`config.mk`:
```
export PLATFORM = asap7
export DESIGN_NAME = uart_tx_arbiter
export DESIGN_NICKNAME = d
export VERILOG_FILES = /design/src/rtl/uart_pkg.sv /design/src/rtl/rr_arbiter.sv /design/src/rtl/uart_tx_arbiter.sv
export SDC_FILE = /design/constraint.sdc
export NUM_CORES = 1
export LEC_CHECK = 0
export BUFFER_PORTS_ARGS = -buffer_cell BUFx2_ASAP7_75t_R
export CAP_MARGIN = 5
export CORE_UTILIZATION = 32
export CORNER = TC
export CTS_BUF_LIST = BUFx16f_ASAP7_75t_R
export CTS_CLUSTER_SIZE = 30
export DETAILED_ROUTE_END_ITERATION = 7
export SYNTH_ARGS = -nofsm -noshare
export SYNTH_HDL_FRONTEND = slang
export SYNTH_SLANG_ARGS = --single-unit
```
`constraint.sdc`:
```
# times in ps, capacitances in fF
create_clock -name clk -period 310 [get_ports clk]
set_input_delay 15.5 -clock clk [delete_from_list [all_inputs] [get_ports clk]]
set_output_delay 15.5 -clock clk [all_outputs]
set_load 2 [all_outputs]
```
`src/rtl/uart_pkg.sv`:
```
// Shared types and helpers for the UART transmit arbiter.
package uart_pkg;

  typedef enum logic [2:0] {
    IDLE,
    LOAD,
    START,
    WAIT_BUSY,
    WAIT_DONE,
    LOCKED
  } state_t;

  localparam int unsigned UART_DATA_W = 8;

  // Ceiling log2, never smaller than 1 so a 1-bit field always exists.
  function automatic int unsigned clog2(input int unsigned value);
    int unsigned width;
    int unsigned span;
    width = 0;
    span  = 1;
    while (span < value) begin
      span  = span << 1;
      width = width + 1;
    end
    return (width == 0) ? 1 : width;
  endfunction

endpackage

```
`src/rtl/rr_arbiter.sv`:
```
// Combinational round-robin selector: first requester at or above ptr, wrapping.
module rr_arbiter
  import uart_pkg::*;
#(
  parameter int unsigned NUM_REQ = 4,
  parameter int unsigned ID_W    = clog2(NUM_REQ)
) (
  input  logic [NUM_REQ-1:0] req,
  input  logic [ID_W-1:0]    ptr,
  output logic [ID_W-1:0]    grant,
  output logic               any
);

  // Scan NUM_REQ positions starting at ptr; the first active one wins.
  always_comb begin
    int unsigned idx;
    idx   = 0;
    grant = '0;
    any   = 1'b0;
    for (int unsigned off = 0; off < NUM_REQ; off++) begin
      idx = (32'(ptr) + off) % NUM_REQ;
      if (!any && req[idx[ID_W-1:0]]) begin
        any   = 1'b1;
        grant = idx[ID_W-1:0];
      end
    end
  end

endmodule

```
`src/rtl/uart_tx_arbiter.sv`:
```
// Packet-granular round-robin sharing of one uart_tx among NUM_REQ sources.
module uart_tx_arbiter
  import uart_pkg::*;
#(
  parameter int unsigned NUM_REQ   = 4,
  parameter int unsigned DATA_W    = UART_DATA_W,
  parameter int unsigned BUSY_WAIT = 16
) (
  input  logic                        clk,
  input  logic                        rst,
  input  logic [NUM_REQ-1:0]          req_valid,
  input  logic [NUM_REQ*DATA_W-1:0]   req_data,
  input  logic [NUM_REQ-1:0]          req_last,
  output logic [NUM_REQ-1:0]          req_ready,
  output logic                        uart_tx_en,
  output logic [DATA_W-1:0]           uart_tx_data,
  input  logic                        uart_tx_busy,
  output logic [clog2(NUM_REQ)-1:0]   grant_id,
  output logic                        grant_active,
  output logic                        err_timeout
);

  localparam int unsigned ID_W     = clog2(NUM_REQ);
  localparam int unsigned CNT_W    = clog2(BUSY_WAIT + 1);
  localparam logic [CNT_W-1:0] CNT_LAST = CNT_W'(BUSY_WAIT - 1);
  localparam logic [ID_W-1:0]  ID_MAX   = ID_W'(NUM_REQ - 1);

  state_t            state;
  logic [ID_W-1:0]   ptr;
  logic [ID_W-1:0]   next_ptr;
  logic [ID_W-1:0]   arb_grant;
  logic              arb_any;
  logic              last_r;
  logic [CNT_W-1:0]  cnt;
  logic [CNT_W-1:0]  cnt_inc;

  rr_arbiter #(
    .NUM_REQ (NUM_REQ),
    .ID_W    (ID_W)
  ) u_rr (
    .req   (req_valid),
    .ptr   (ptr),
    .grant (arb_grant),
    .any   (arb_any)
  );

  assign next_ptr = (grant_id == ID_MAX) ? '0 : grant_id + 1'b1;
  assign cnt_inc  = cnt + 1'b1;

  // Accept strobe goes to the owner only during the single LOAD cycle.
  always_comb begin
    req_ready = '0;
    if (state == LOAD) req_ready[grant_id] = 1'b1;
  end

  // Main sequencer: grant, load, start pulse, busy tracking and packet lock.
  always_ff @(posedge clk) begin
    if (rst) begin
      state        <= IDLE;
      ptr          <= '0;
      grant_id     <= '0;
      grant_active <= 1'b0;
      uart_tx_en   <= 1'b0;
      uart_tx_data <= '0;
      err_timeout  <= 1'b0;
      last_r       <= 1'b0;
      cnt          <= '0;
    end else begin
      uart_tx_en  <= 1'b0;
      err_timeout <= 1'b0;
      unique case (state)
        IDLE: begin
          if (arb_any) begin
            grant_id     <= arb_grant;
            grant_active <= 1'b1;
            state        <= LOAD;
          end
        end
        LOAD: begin
          uart_tx_data <= req_data[grant_id*DATA_W +: DATA_W];
          last_r       <= req_last[grant_id];
          uart_tx_en   <= 1'b1;
          state        <= START;
        end
        START: begin
          cnt   <= '0;
          state <= WAIT_BUSY;
        end
        WAIT_BUSY: begin
          if (uart_tx_busy) begin
            state <= WAIT_DONE;
          end else begin
            // Compare the incremented value so the pulse lands BUSY_WAIT cycles after START.
            cnt <= cnt_inc;
            if (cnt_inc == CNT_LAST) begin
              err_timeout  <= 1'b1;
              grant_active <= 1'b0;
              ptr          <= next_ptr;
              state        <= IDLE;
            end
          end
        end
        WAIT_DONE: begin
          if (!uart_tx_busy) begin
            if (last_r) begin
              grant_active <= 1'b0;
              ptr          <= next_ptr;
              state        <= IDLE;
            end else begin
              state <= LOCKED;
            end
          end
        end
        LOCKED: begin
          if (req_valid[grant_id]) state <= LOAD;
        end
        default: state <= IDLE;
      endcase
    end
  end

endmodule
```
==> results of run 1 <==
## per-layer routing
metal | GRT usage [%] | part of all wire, % | vias to the layer above
M1 | - | - | 879
M7 | 0 | 0 | -
M4 | 1.50 | 7.0 | 48
M6 | 0 | 0 | 0
M2 | 12.2 | 39 | 1078
M3 | 9.95 | 44 | 122
M5 | 3.85 | 9.8 | 0
## cell usage after synthesis (all sizes together)
cell | n | area share, %
OA33 | 1 | 0.58
AND2 | 5 | 2.0
AO21 | 7 | 2.6
XOR2 | 1 | 0.64
OA211 | 36 | 17
NAND2 | 29 | 10
OR2 | 2 | 0.70
AO22 | 1 | 0.52
DFFHQN | 24 | 28
AOI21 | 2 | 0.93
OAI21 | 11 | 5.1
AND4 | 1 | 0.41
OR3 | 5 | 1.7
AOI211 | 4 | 2.8
AND3 | 12 | 4.2
OA221 | 1 | 0.93
NOR2 | 3 | 1.0
OR4 | 7 | 2.8
BUF | 15 | 4.8
OR5 | 3 | 1.4
INV | 48 | 8.6
XNOR2 | 1 | 0.70
AO221 | 2 | 1.3
OA21 | 4 | 1.6
## logic make-up (layout without fill, tap and decap cells)
group,after synthesis,in the layout
AOI/OAI and AO/OA,69,69
and+or+nand+nor,67,67
buffers and inverters,63,117
DFF,24,24
xor gates and xnor gates,2,2
## power by group
group | total (mW) | internal, mW | switching, mW
clock | 0.103 | 0.0679 | 0.0346
sequential | 0.125 | 0.116 | 0.00880
combinational | 0.146 | 0.0711 | 0.0747
## how the worst max path moves through the flow
stage,end,start,slack (ps)
floorplan,grant_active,state[1],81
global placement,cnt[4],state[2],66
detailed placement,cnt[4],state[2],63
CTS,req_ready[3],state[2],42
global route,req_ready[0],state[2],34
finish,req_ready[0],state[2],40
## sequential cells by signal, summed over array words and instances (netlist names)
register	flops
grant_active	1
uart_tx_data	8
grant_id	2
last_r	1
ptr	2
state	3
cnt	5
uart_tx_en	1
err_timeout	1
## area by class of cell
cell class / count / area (um^2)
fill: 438 / 44.4
sequential: 24 / 7.00
tap: 64 / 1.87
multi-input combinational: 138 / 14.8
inverter: 48 / 2.17
clock inverter: 1 / 0.0583
timing repair buffer: 65 / 4.88
clock buffer: 3 / 0.962
==> results.ini, run 1 <==
[logic_synthesis]
synth_area_um2=25.1
syn_inst=225
avgSynthCellArea_um2=0.112
synth_cell_types=30
syn_nets=268
ys_ff_latch=24
yosysSeqAreaShare_pct=27.9
synth-compound-area-share_pct=33.0
yosys.area_share.simple_pct=24.4
ys_warn_count=1
synthAdderAreaFrac_pct=0
synth_comb_area_leader=compound AO/OA/AOI/OAI gates
synth_xor_xnor_area_share_pct=1.33

[pwr]
p_leak_nw=27.1
peakVddDrop_v=0.00291
total_power_mw=0.373
power_density_nw_per_um2=11800

[hold_path]
min_to=cnt[0]
hp-class=in -> reg
min_delay_path_depth=2
hold_start=rst

[clocking]
cts_sinks=24
cts_inserted_buffers=3
clk_latency_ps=38
htreeDepth=1
cts_tree=built
cts-root-buf=BUFx16f
cts-resized-gates=0
cts.path.max_buffers=2
holdBufCountCts=0
cts_setup_buffers=0
clkSlewWorstSetupHoldPaths_ps=13

[timing]
fin_skew_ps=2.44
tns_ps=0
relSlewSlack_pct=69.0
slew_violations=0
setup_violations=0
layout_min_cycle_time_ps=270
rsz0062_at_grt=no
fin_ws_ps=40.0
finalHoldViolCount=2
max_freq_mhz=3700
fin_crit_sh_pct=87.1
worst_pin_slew_ps=99.1
hold_ws_ps=-1.18

[setup_path]
cp_slowest_stage_delay_ps=78
cp_cell_sequence=AND3x1, BUFx3, AND3x1, BUFx2
r2r_end=grant_active
reg2reg_from=state[1]
r2r_cells=5
crit_type=reg -> out
end_kind=output port
cp_top_family=flip-flops
critPathMostFrequentCell=AND3x1
critPathArrivalTime_ps=254
start_kind=flip-flop
slowest_stage=DFFHQNx1
cp_max_fo=23
crit_required_ps=295
path_buf_inv=2
r2r_setup_slack_ps=59
path_depth=4

[place]
io_buffer_count=59
postPlaceCellArea_um2=30.7
post-place-cells=339
gp_congestion=0.540
dp_hpwl_um=418
place_ws_ps=63.0

[die]
fp.dieW_um=10.9
rows=32
die_h_um=10.9
start_util_pct=33.0
core_um2=76.0
io_pins=60
die_area_um2=118

[cells_and_area]
mostFrequentLayoutCell=BUFx2
syn2layout_area_growth_pct=26.2
fin_util_pct=41.7
layout.nets=323
diodes=0
drive_gt1_share_pct=45.2
stdcell_count=343
final_cell_area_um2=31.7
layout_common_cells=BUFx2, INVx1, OA211x2, NAND2x1, DFFHQNx1

[outcome]
status=complete, but fails checks
violations=negative hold slack

[drt]
m2_length_um=209
wl_m4_um=37
vias=2127
m3_length_um=231
antenna_left=0
routed_via_density=6.20
drc=0
drt-initial-drc-count=31
avgRoutedWirePerCell_um=1.55
postRouteWirelength_um=531
first_pass_iters=2

[global_route]
track_usage_pct=5.58
grt_max_degree=32
gr-total-overflow=0
grt_pass1_wl_um=871
grt_pass1_vias=1953

[run]
maxCapViolCount=0

No activity file was read; power rests on OpenSTA's default activity.
==> inputs of run 2 (changes only) <==
--- a/config.mk
+++ b/config.mk
@@ -6,4 +6,5 @@
 export NUM_CORES = 1
 export LEC_CHECK = 0
+export ABC_AREA = 1
 export BUFFER_PORTS_ARGS = -buffer_cell BUFx2_ASAP7_75t_R
 export CAP_MARGIN = 5
==> constraint.sdc (replaced) <==
# times in ps, capacitances in fF
create_clock -name clk -period 310 [get_ports clk]
set_input_delay 31 -clock clk [delete_from_list [all_inputs] [get_ports clk]]
set_output_delay 31 -clock clk [all_outputs]
set_load 2 [all_outputs]
==> run 2 against run 1 <==
Against the previous run:
- final cell count increased by 3.2%
- highest routed layer unchanged
- critical path type unchanged
- via count decreased by 1.5%
- global-route usage increased by 0.18 points
- critical path depth increased by 1
- clock-buffer cell count unchanged
- first-iteration DRC count decreased by 13%
- largest cell class unchanged
- sequential cell count unchanged
- sequential power decreased by 8%
- synthesized cell count increased by 2.2%
- cell area increased by 3.3%
- clock skew decreased by 0.80 ps
- the flow now finishes without violations
- total power decreased by 5.9%
==> results.ini, run 2 <==
[drt]
drt-initial-drc-count=27  ; -13%
vias=2096  ; -1.5%
routed_via_density=5.92  ; -4.5%
m3_length_um=250  ; +8.2%
antenna_left=0  ; unchanged
m2_length_um=231  ; +11%
avgRoutedWirePerCell_um=1.60  ; +3.3%
postRouteWirelength_um=566  ; +6.6%
wl_m4_um=36  ; -2.7%
drc=0  ; unchanged
first_pass_iters=2  ; unchanged

[setup_path]
path_buf_inv=3  ; +1
crit_required_ps=279  ; -15 ps
cp_max_fo=11  ; -52%
critPathMostFrequentCell=INVx1
start_kind=flip-flop
cp_top_family=buffers and inverters
critPathArrivalTime_ps=245  ; -9 ps
slowest_stage=DFFHQNx1
cp_slowest_stage_delay_ps=69  ; -9 ps
cp_cell_sequence=INVx1, AND3x1, INVx1, NOR2x1, BUFx2
crit_type=reg -> out
end_kind=output port

[cells_and_area]
diodes=0  ; unchanged
drive_gt1_share_pct=39.2  ; -5.9 points
fin_util_pct=41.0  ; -0.68 points
regMostFlops=uart_tx_data
top_regs=uart_tx_data: 8 flops, cnt: 5 flops, state: 3 flops
layout.nets=332  ; +2.8%
stdcell_count=354  ; +3.2%
mostFrequentLayoutCell=BUFx2
final_cell_area_um2=32.7  ; +3.3%
syn2layout_area_growth_pct=25.5
largest_reg_flops=8  ; unchanged
layout_common_cells=BUFx2, INVx1, NAND2x1, DFFHQNx1, OA21x2

[place]
place_ws_ps=60.9  ; -2.17 ps
io_buffer_count=59  ; unchanged
postPlaceCellArea_um2=31.7  ; +3.4%
dp_hpwl_um=466  ; +12%
post-place-cells=350  ; +3.2%
gp_congestion=0.527  ; -2.5%

[global_route]
grt_max_degree=15  ; -53%
grt_pass1_wl_um=930  ; +6.8%
track_usage_pct=5.76  ; +0.18 points
grt_pass1_vias=2084  ; +6.7%
gr-total-overflow=0  ; unchanged

[pwr]
peakVddDrop_v=0.00433  ; +49%
seq_power_share_pct=32.7  ; -0.7 points
total_power_mw=0.351  ; -5.9%
combPwrFrac_pct=37.6  ; -1.5 points
p_sw_mw=0.113  ; -4.2%
p_leak_nw=27.9  ; +2.8%
power_density_nw_per_um2=10700  ; -8.9%
swShare_pct=32.3  ; +0.58 points
internal_power_mw=0.238  ; -6.7%
power_frac_clock_pct=29.8  ; +2.3 points

[hold_path]
hp-class=in -> reg

[logic_synthesis]
ys_ff_latch=24  ; unchanged
synth_common_cells=INVx1, NAND2x1, DFFHQNx1
ys.flop_type=DFFHQNx1
avgSynthCellArea_um2=0.113  ; +1.6%
synth_cell_types=30  ; unchanged
yosysSeqAreaShare_pct=26.8  ; -1.0 points
yosysMostFrequentCell=INVx1
ys_warn_count=1  ; unchanged
syn_nets=273  ; +1.9%
syn_inst=230  ; +2.2%
synth_area_um2=26.1  ; +3.8%
async_reset_ff_share_pct=0  ; unchanged
ys_top_cells_by_area=DFFHQNx1, NAND2x1, OA21x2
yosysTopAreaCell=DFFHQNx1
synth_top_area_share_pct=26.8  ; -1.0 points

[clocking]
cts_tree=built
cts-resized-gates=0  ; unchanged
cts-root-buf=BUFx16f
clkSlewWorstSetupHoldPaths_ps=12  ; about the same
cts.path.max_buffers=2  ; unchanged
holdBufCountCts=0  ; unchanged
clk_latency_ps=37  ; about the same
cts_setup_buffers=0  ; unchanged
htreeDepth=1  ; unchanged
cts_sinks=24  ; unchanged
cts_inserted_buffers=3  ; unchanged

[timing]
max_freq_mhz=3620  ; -2.2%
fin_ws_ps=33.9  ; -6.15 ps
worst_pin_slew_ps=89.7  ; -9.41 ps
layout_min_cycle_time_ps=276  ; +6.15 ps
slew_violations=0  ; unchanged
hold_ws_ps=20.9  ; +22.1 ps
fin_skew_ps=1.64  ; -0.804 ps
tns_ps=0  ; unchanged
fin_crit_sh_pct=89.1  ; +2.0 points
finalHoldViolCount=0  ; -2
rsz0062_at_grt=no
relSlewSlack_pct=72.0  ; +2.9 points
setup_violations=0  ; unchanged

[outcome]
status=completed

[die]
rows=33  ; +3.1%
core_um2=79.9  ; +5.0%
die_h_um=11.0  ; +1.5%
io_pins=60  ; unchanged
fp.dieW_um=11.0  ; +1.5%
die_area_um2=122  ; +3.1%
start_util_pct=32.7  ; -0.37 points

[run]
maxCapViolCount=0  ; unchanged

-- run 2: cell types whose count changed in the layout (fill, tap and decap cells not counted), sizes merged, moves of 3 or more --
cell / change
AOI21: +9
OA211: -34
INV: -8
NOR2: +20
OAI21: -5
AO221: +6
OR5: -3
NAND2: +3
OA21: +17
AOI211: -3
OR4: -7
AO21: +10
AND3: +6
-- run 2: layer usage --
layer / share of wire (%) / track usage [%]
M6: 0 / 0
M7: 0 / 0
M5: 8.3 / 2.70
M4: 6.4 / 1.84
M2: 41 / 13.0
M3: 44 / 10.7
-- run 2: path summary, 6_finish.rpt --
check,start,to,slack (ps),cells after the start
max,state[0],req_ready[3],34,5
min,req_data[19],uart_tx_data[3],21,3
max reg2reg,ptr[0],grant_id[1],67,9
min reg2reg,grant_active,grant_active,54,1
-- run 2: power by group through the flow --
stage               logic, mW  clock network, mW  registers [mW]
finish                  0.132              0.104           0.115
global placement        0.132                  0           0.117
detailed placement      0.132                  0           0.117
CTS                     0.133              0.106           0.115
global route            0.139              0.109           0.115
floorplan               0.106                  0           0.116
-- run 2: logic make-up after synthesis --
group                     after synthesis  share of synthesized area, %
AOI/OAI and AO/OA                      68                          28.8
buffers and inverters                  49                          10.8
and+or+nand+nor                        87                          32.3
DFF                                    24                          26.8
xor gates and xnor gates                2                          1.23
-- run 2: worst reg2reg max path, stage delays in order, from the launching register on --
cell      delay, ps
DFFHQNx1         49
BUFx3            34
NOR2x1           30
NOR2x2           22
NOR2x2           17
NAND2x2          14
NAND2x1          19
AOI21x1          20
OAI21x1          14
AOI21x1          13
-- run 2: cell type report --
| type | instances | area [um^2] |
|---|---|---|
| fillers | 437 | 47.1 |
| multi-input cells | 157 | 16.3 |
| flip-flops and latches | 24 | 7.00 |
| repair buffers | 63 | 4.65 |
| well taps | 66 | 1.92 |
| inverters | 40 | 1.88 |
| clock buffers | 3 | 0.962 |
| clock inverters | 1 | 0.0729 |
==> inputs of run 3 (changes only) <==
==> constraint.sdc (replaced) <==
# times in ps, capacitances in fF
create_clock -name clk -period 310 [get_ports clk]
set_input_delay 15.5 -clock clk [delete_from_list [all_inputs] [get_ports clk]]
set_output_delay 15.5 -clock clk [all_outputs]
set_load 2 [all_outputs]
==> run 3 against run 2 <==
Against the previous run:
- wire length fell by 1.8%
- sequential share of layout area did not move
- cell area did not move
- total power fell by 0.22%
- global-route usage fell by 0.096 points
- non-clock buffer count did not move
- die area did not move
- hold slack got worse by 15 ps
- clock skew rose by 0.29 ps
- clock power barely moved
- worst setup slack improved by 16 ps
- combinational power barely moved
==> results.ini, run 3 (synthesis gave the netlist of run 2 again) <==
[place]
gp_congestion=0.521  ; -1.0%
dp_hpwl_um=457  ; -2.0%
io_buffer_count=59  ; unchanged
place_ws_ps=58.5  ; -2.33 ps
post-place-cells=350  ; unchanged
postPlaceCellArea_um2=31.7  ; unchanged

[timing]
worst_pin_slew_ps=88.6  ; -1.06 ps
rsz0062_at_grt=no
relSlewSlack_pct=72.3  ; +0.33 points
fin_ws_ps=49.7  ; +15.8 ps
fin_crit_sh_pct=84.0  ; -5.1 points
finalHoldViolCount=0  ; unchanged
slew_violations=0  ; unchanged
tns_ps=0  ; unchanged
max_freq_mhz=3840  ; +6.1%
layout_min_cycle_time_ps=260  ; -15.8 ps
fin_skew_ps=1.93  ; +0.286 ps
hold_ws_ps=5.93  ; -15.0 ps
setup_violations=0  ; unchanged

[drt]
m3_length_um=239  ; -4.4%
drt-initial-drc-count=32  ; +19%
m2_length_um=224  ; -3.0%
postRouteWirelength_um=556  ; -1.8%
avgRoutedWirePerCell_um=1.57  ; -1.8%
drc=0  ; unchanged
routed_via_density=5.88  ; -0.76%
maxUsedRoutingLayer=M5
first_pass_iters=4  ; +2
vias=2080  ; -0.76%
wl_m4_um=40  ; +11%
antenna_left=0  ; unchanged

[pwr]
internal_power_mw=0.238  ; about the same
combPwrFrac_pct=37.5  ; about the same
power_density_nw_per_um2=10700  ; -0.22%
swShare_pct=32.1  ; -0.15 points
p_sw_mw=0.112  ; -0.67%
seq_power_share_pct=32.7  ; about the same
p_leak_nw=27.9  ; unchanged
power_frac_clock_pct=29.7  ; about the same
peakVddDrop_v=0.00270  ; -38%

[clocking]
holdBufCountCts=0  ; unchanged
cts_sinks=24  ; unchanged
cts_setup_buffers=0  ; unchanged
cts_tree=built
clkSlewWorstSetupHoldPaths_ps=12  ; about the same
cts-root-buf=BUFx16f
cts-resized-gates=0  ; unchanged
cts.path.max_buffers=2  ; unchanged
clk_latency_ps=37  ; about the same
cts_inserted_buffers=3  ; unchanged
htreeDepth=1  ; unchanged

[cells_and_area]
drive_gt1_share_pct=39.2  ; unchanged
syn2layout_area_growth_pct=25.5  ; unchanged
layout_common_cells=BUFx2, INVx1, NAND2x1, DFFHQNx1, OA21x2
final_cell_area_um2=32.7  ; unchanged
largest_reg_flops=8  ; unchanged
top_regs=uart_tx_data: 8 flops, cnt: 5 flops, state: 3 flops
layout.nets=332  ; unchanged
regMostFlops=uart_tx_data
mostFrequentLayoutCell=BUFx2
diodes=0  ; unchanged
stdcell_count=354  ; unchanged
nFillCells=433  ; -0.92%

[global_route]
grt_pass1_vias=2076  ; -0.38%
grt_pass1_wl_um=909  ; -2.3%
grt_max_degree=15  ; unchanged
gr-total-overflow=0  ; unchanged
track_usage_pct=5.67  ; -0.096 points

[setup_path]
cp_max_fo=11  ; unchanged
start_kind=flip-flop
end_kind=output port
critPathArrivalTime_ps=245  ; about the same
crit_required_ps=295  ; +15 ps
crit_type=reg -> out

[die]
io_pins=60  ; unchanged
die_area_um2=122  ; unchanged
core_um2=79.9  ; unchanged
die_h_um=11.0  ; unchanged
fp.dieW_um=11.0  ; unchanged
rows=33  ; unchanged
start_util_pct=32.7  ; unchanged

[outcome]
status=completed

[hold_path]
hp-class=in -> reg

[run]
maxCapViolCount=0  ; unchanged

## run 3: cell counts in the layout (fill, tap and decap cells not counted)
No cell type changed its count.
## run 3: per-stage QoR
step	power (mW)	util, %
global placement	0.249	39.7
floorplan	0.222	-
finish	0.350	41.0
global route	0.362	41.0
detailed placement	0.249	39.7
CTS	0.352	41.0
## run 3: power groups by stage
stage               sequential, mW  clock (mW)  combinational [mW]
finish                       0.115       0.104               0.131
global route                 0.115       0.108               0.139
CTS                          0.115       0.105               0.132
detailed placement           0.117           0               0.132
global placement             0.117           0               0.132
floorplan                    0.116           0               0.106
## run 3: final cells by class
cell class                 count  area (um^2)  area share, %
multi-input combinational    157         16.3           49.6
sequential                    24         7.00           21.4
timing repair buffer          63         4.65           14.2
tap                           66         1.92           5.88
inverter                      40         1.88           5.74
clock buffer                   3        0.962           2.94
clock inverter                 1       0.0729          0.223
## run 3: final timing paths
path / from / endpoint / slack (ps) / cells after the start
setup / recovery: state[0] / req_ready[3] / 50 / 5
hold / removal: req_data[19] / uart_tx_data[3] / 6 / 3
setup reg to reg: ptr[0] / state[2] / 64 / 9
hold reg to reg: grant_active / grant_active / 54 / 1
## run 3: critical path: stages, from the launching register on
cell and delay [ps]:
DFFHQNx1 69, INVx1 25, AND3x1 32, INVx1 38, NOR2x1 18, BUFx2 24
## run 3: layer usage
| layer | vias to the layer above | global-route usage, % |
|---|---|---|
| M7 | - | 0 |
| M6 | 0 | 0 |
| M2 | 1065 | 12.7 |
| M4 | 46 | 1.77 |
| M3 | 98 | 10.5 |
| M1 | 871 | - |
| M5 | 0 | 2.83 |
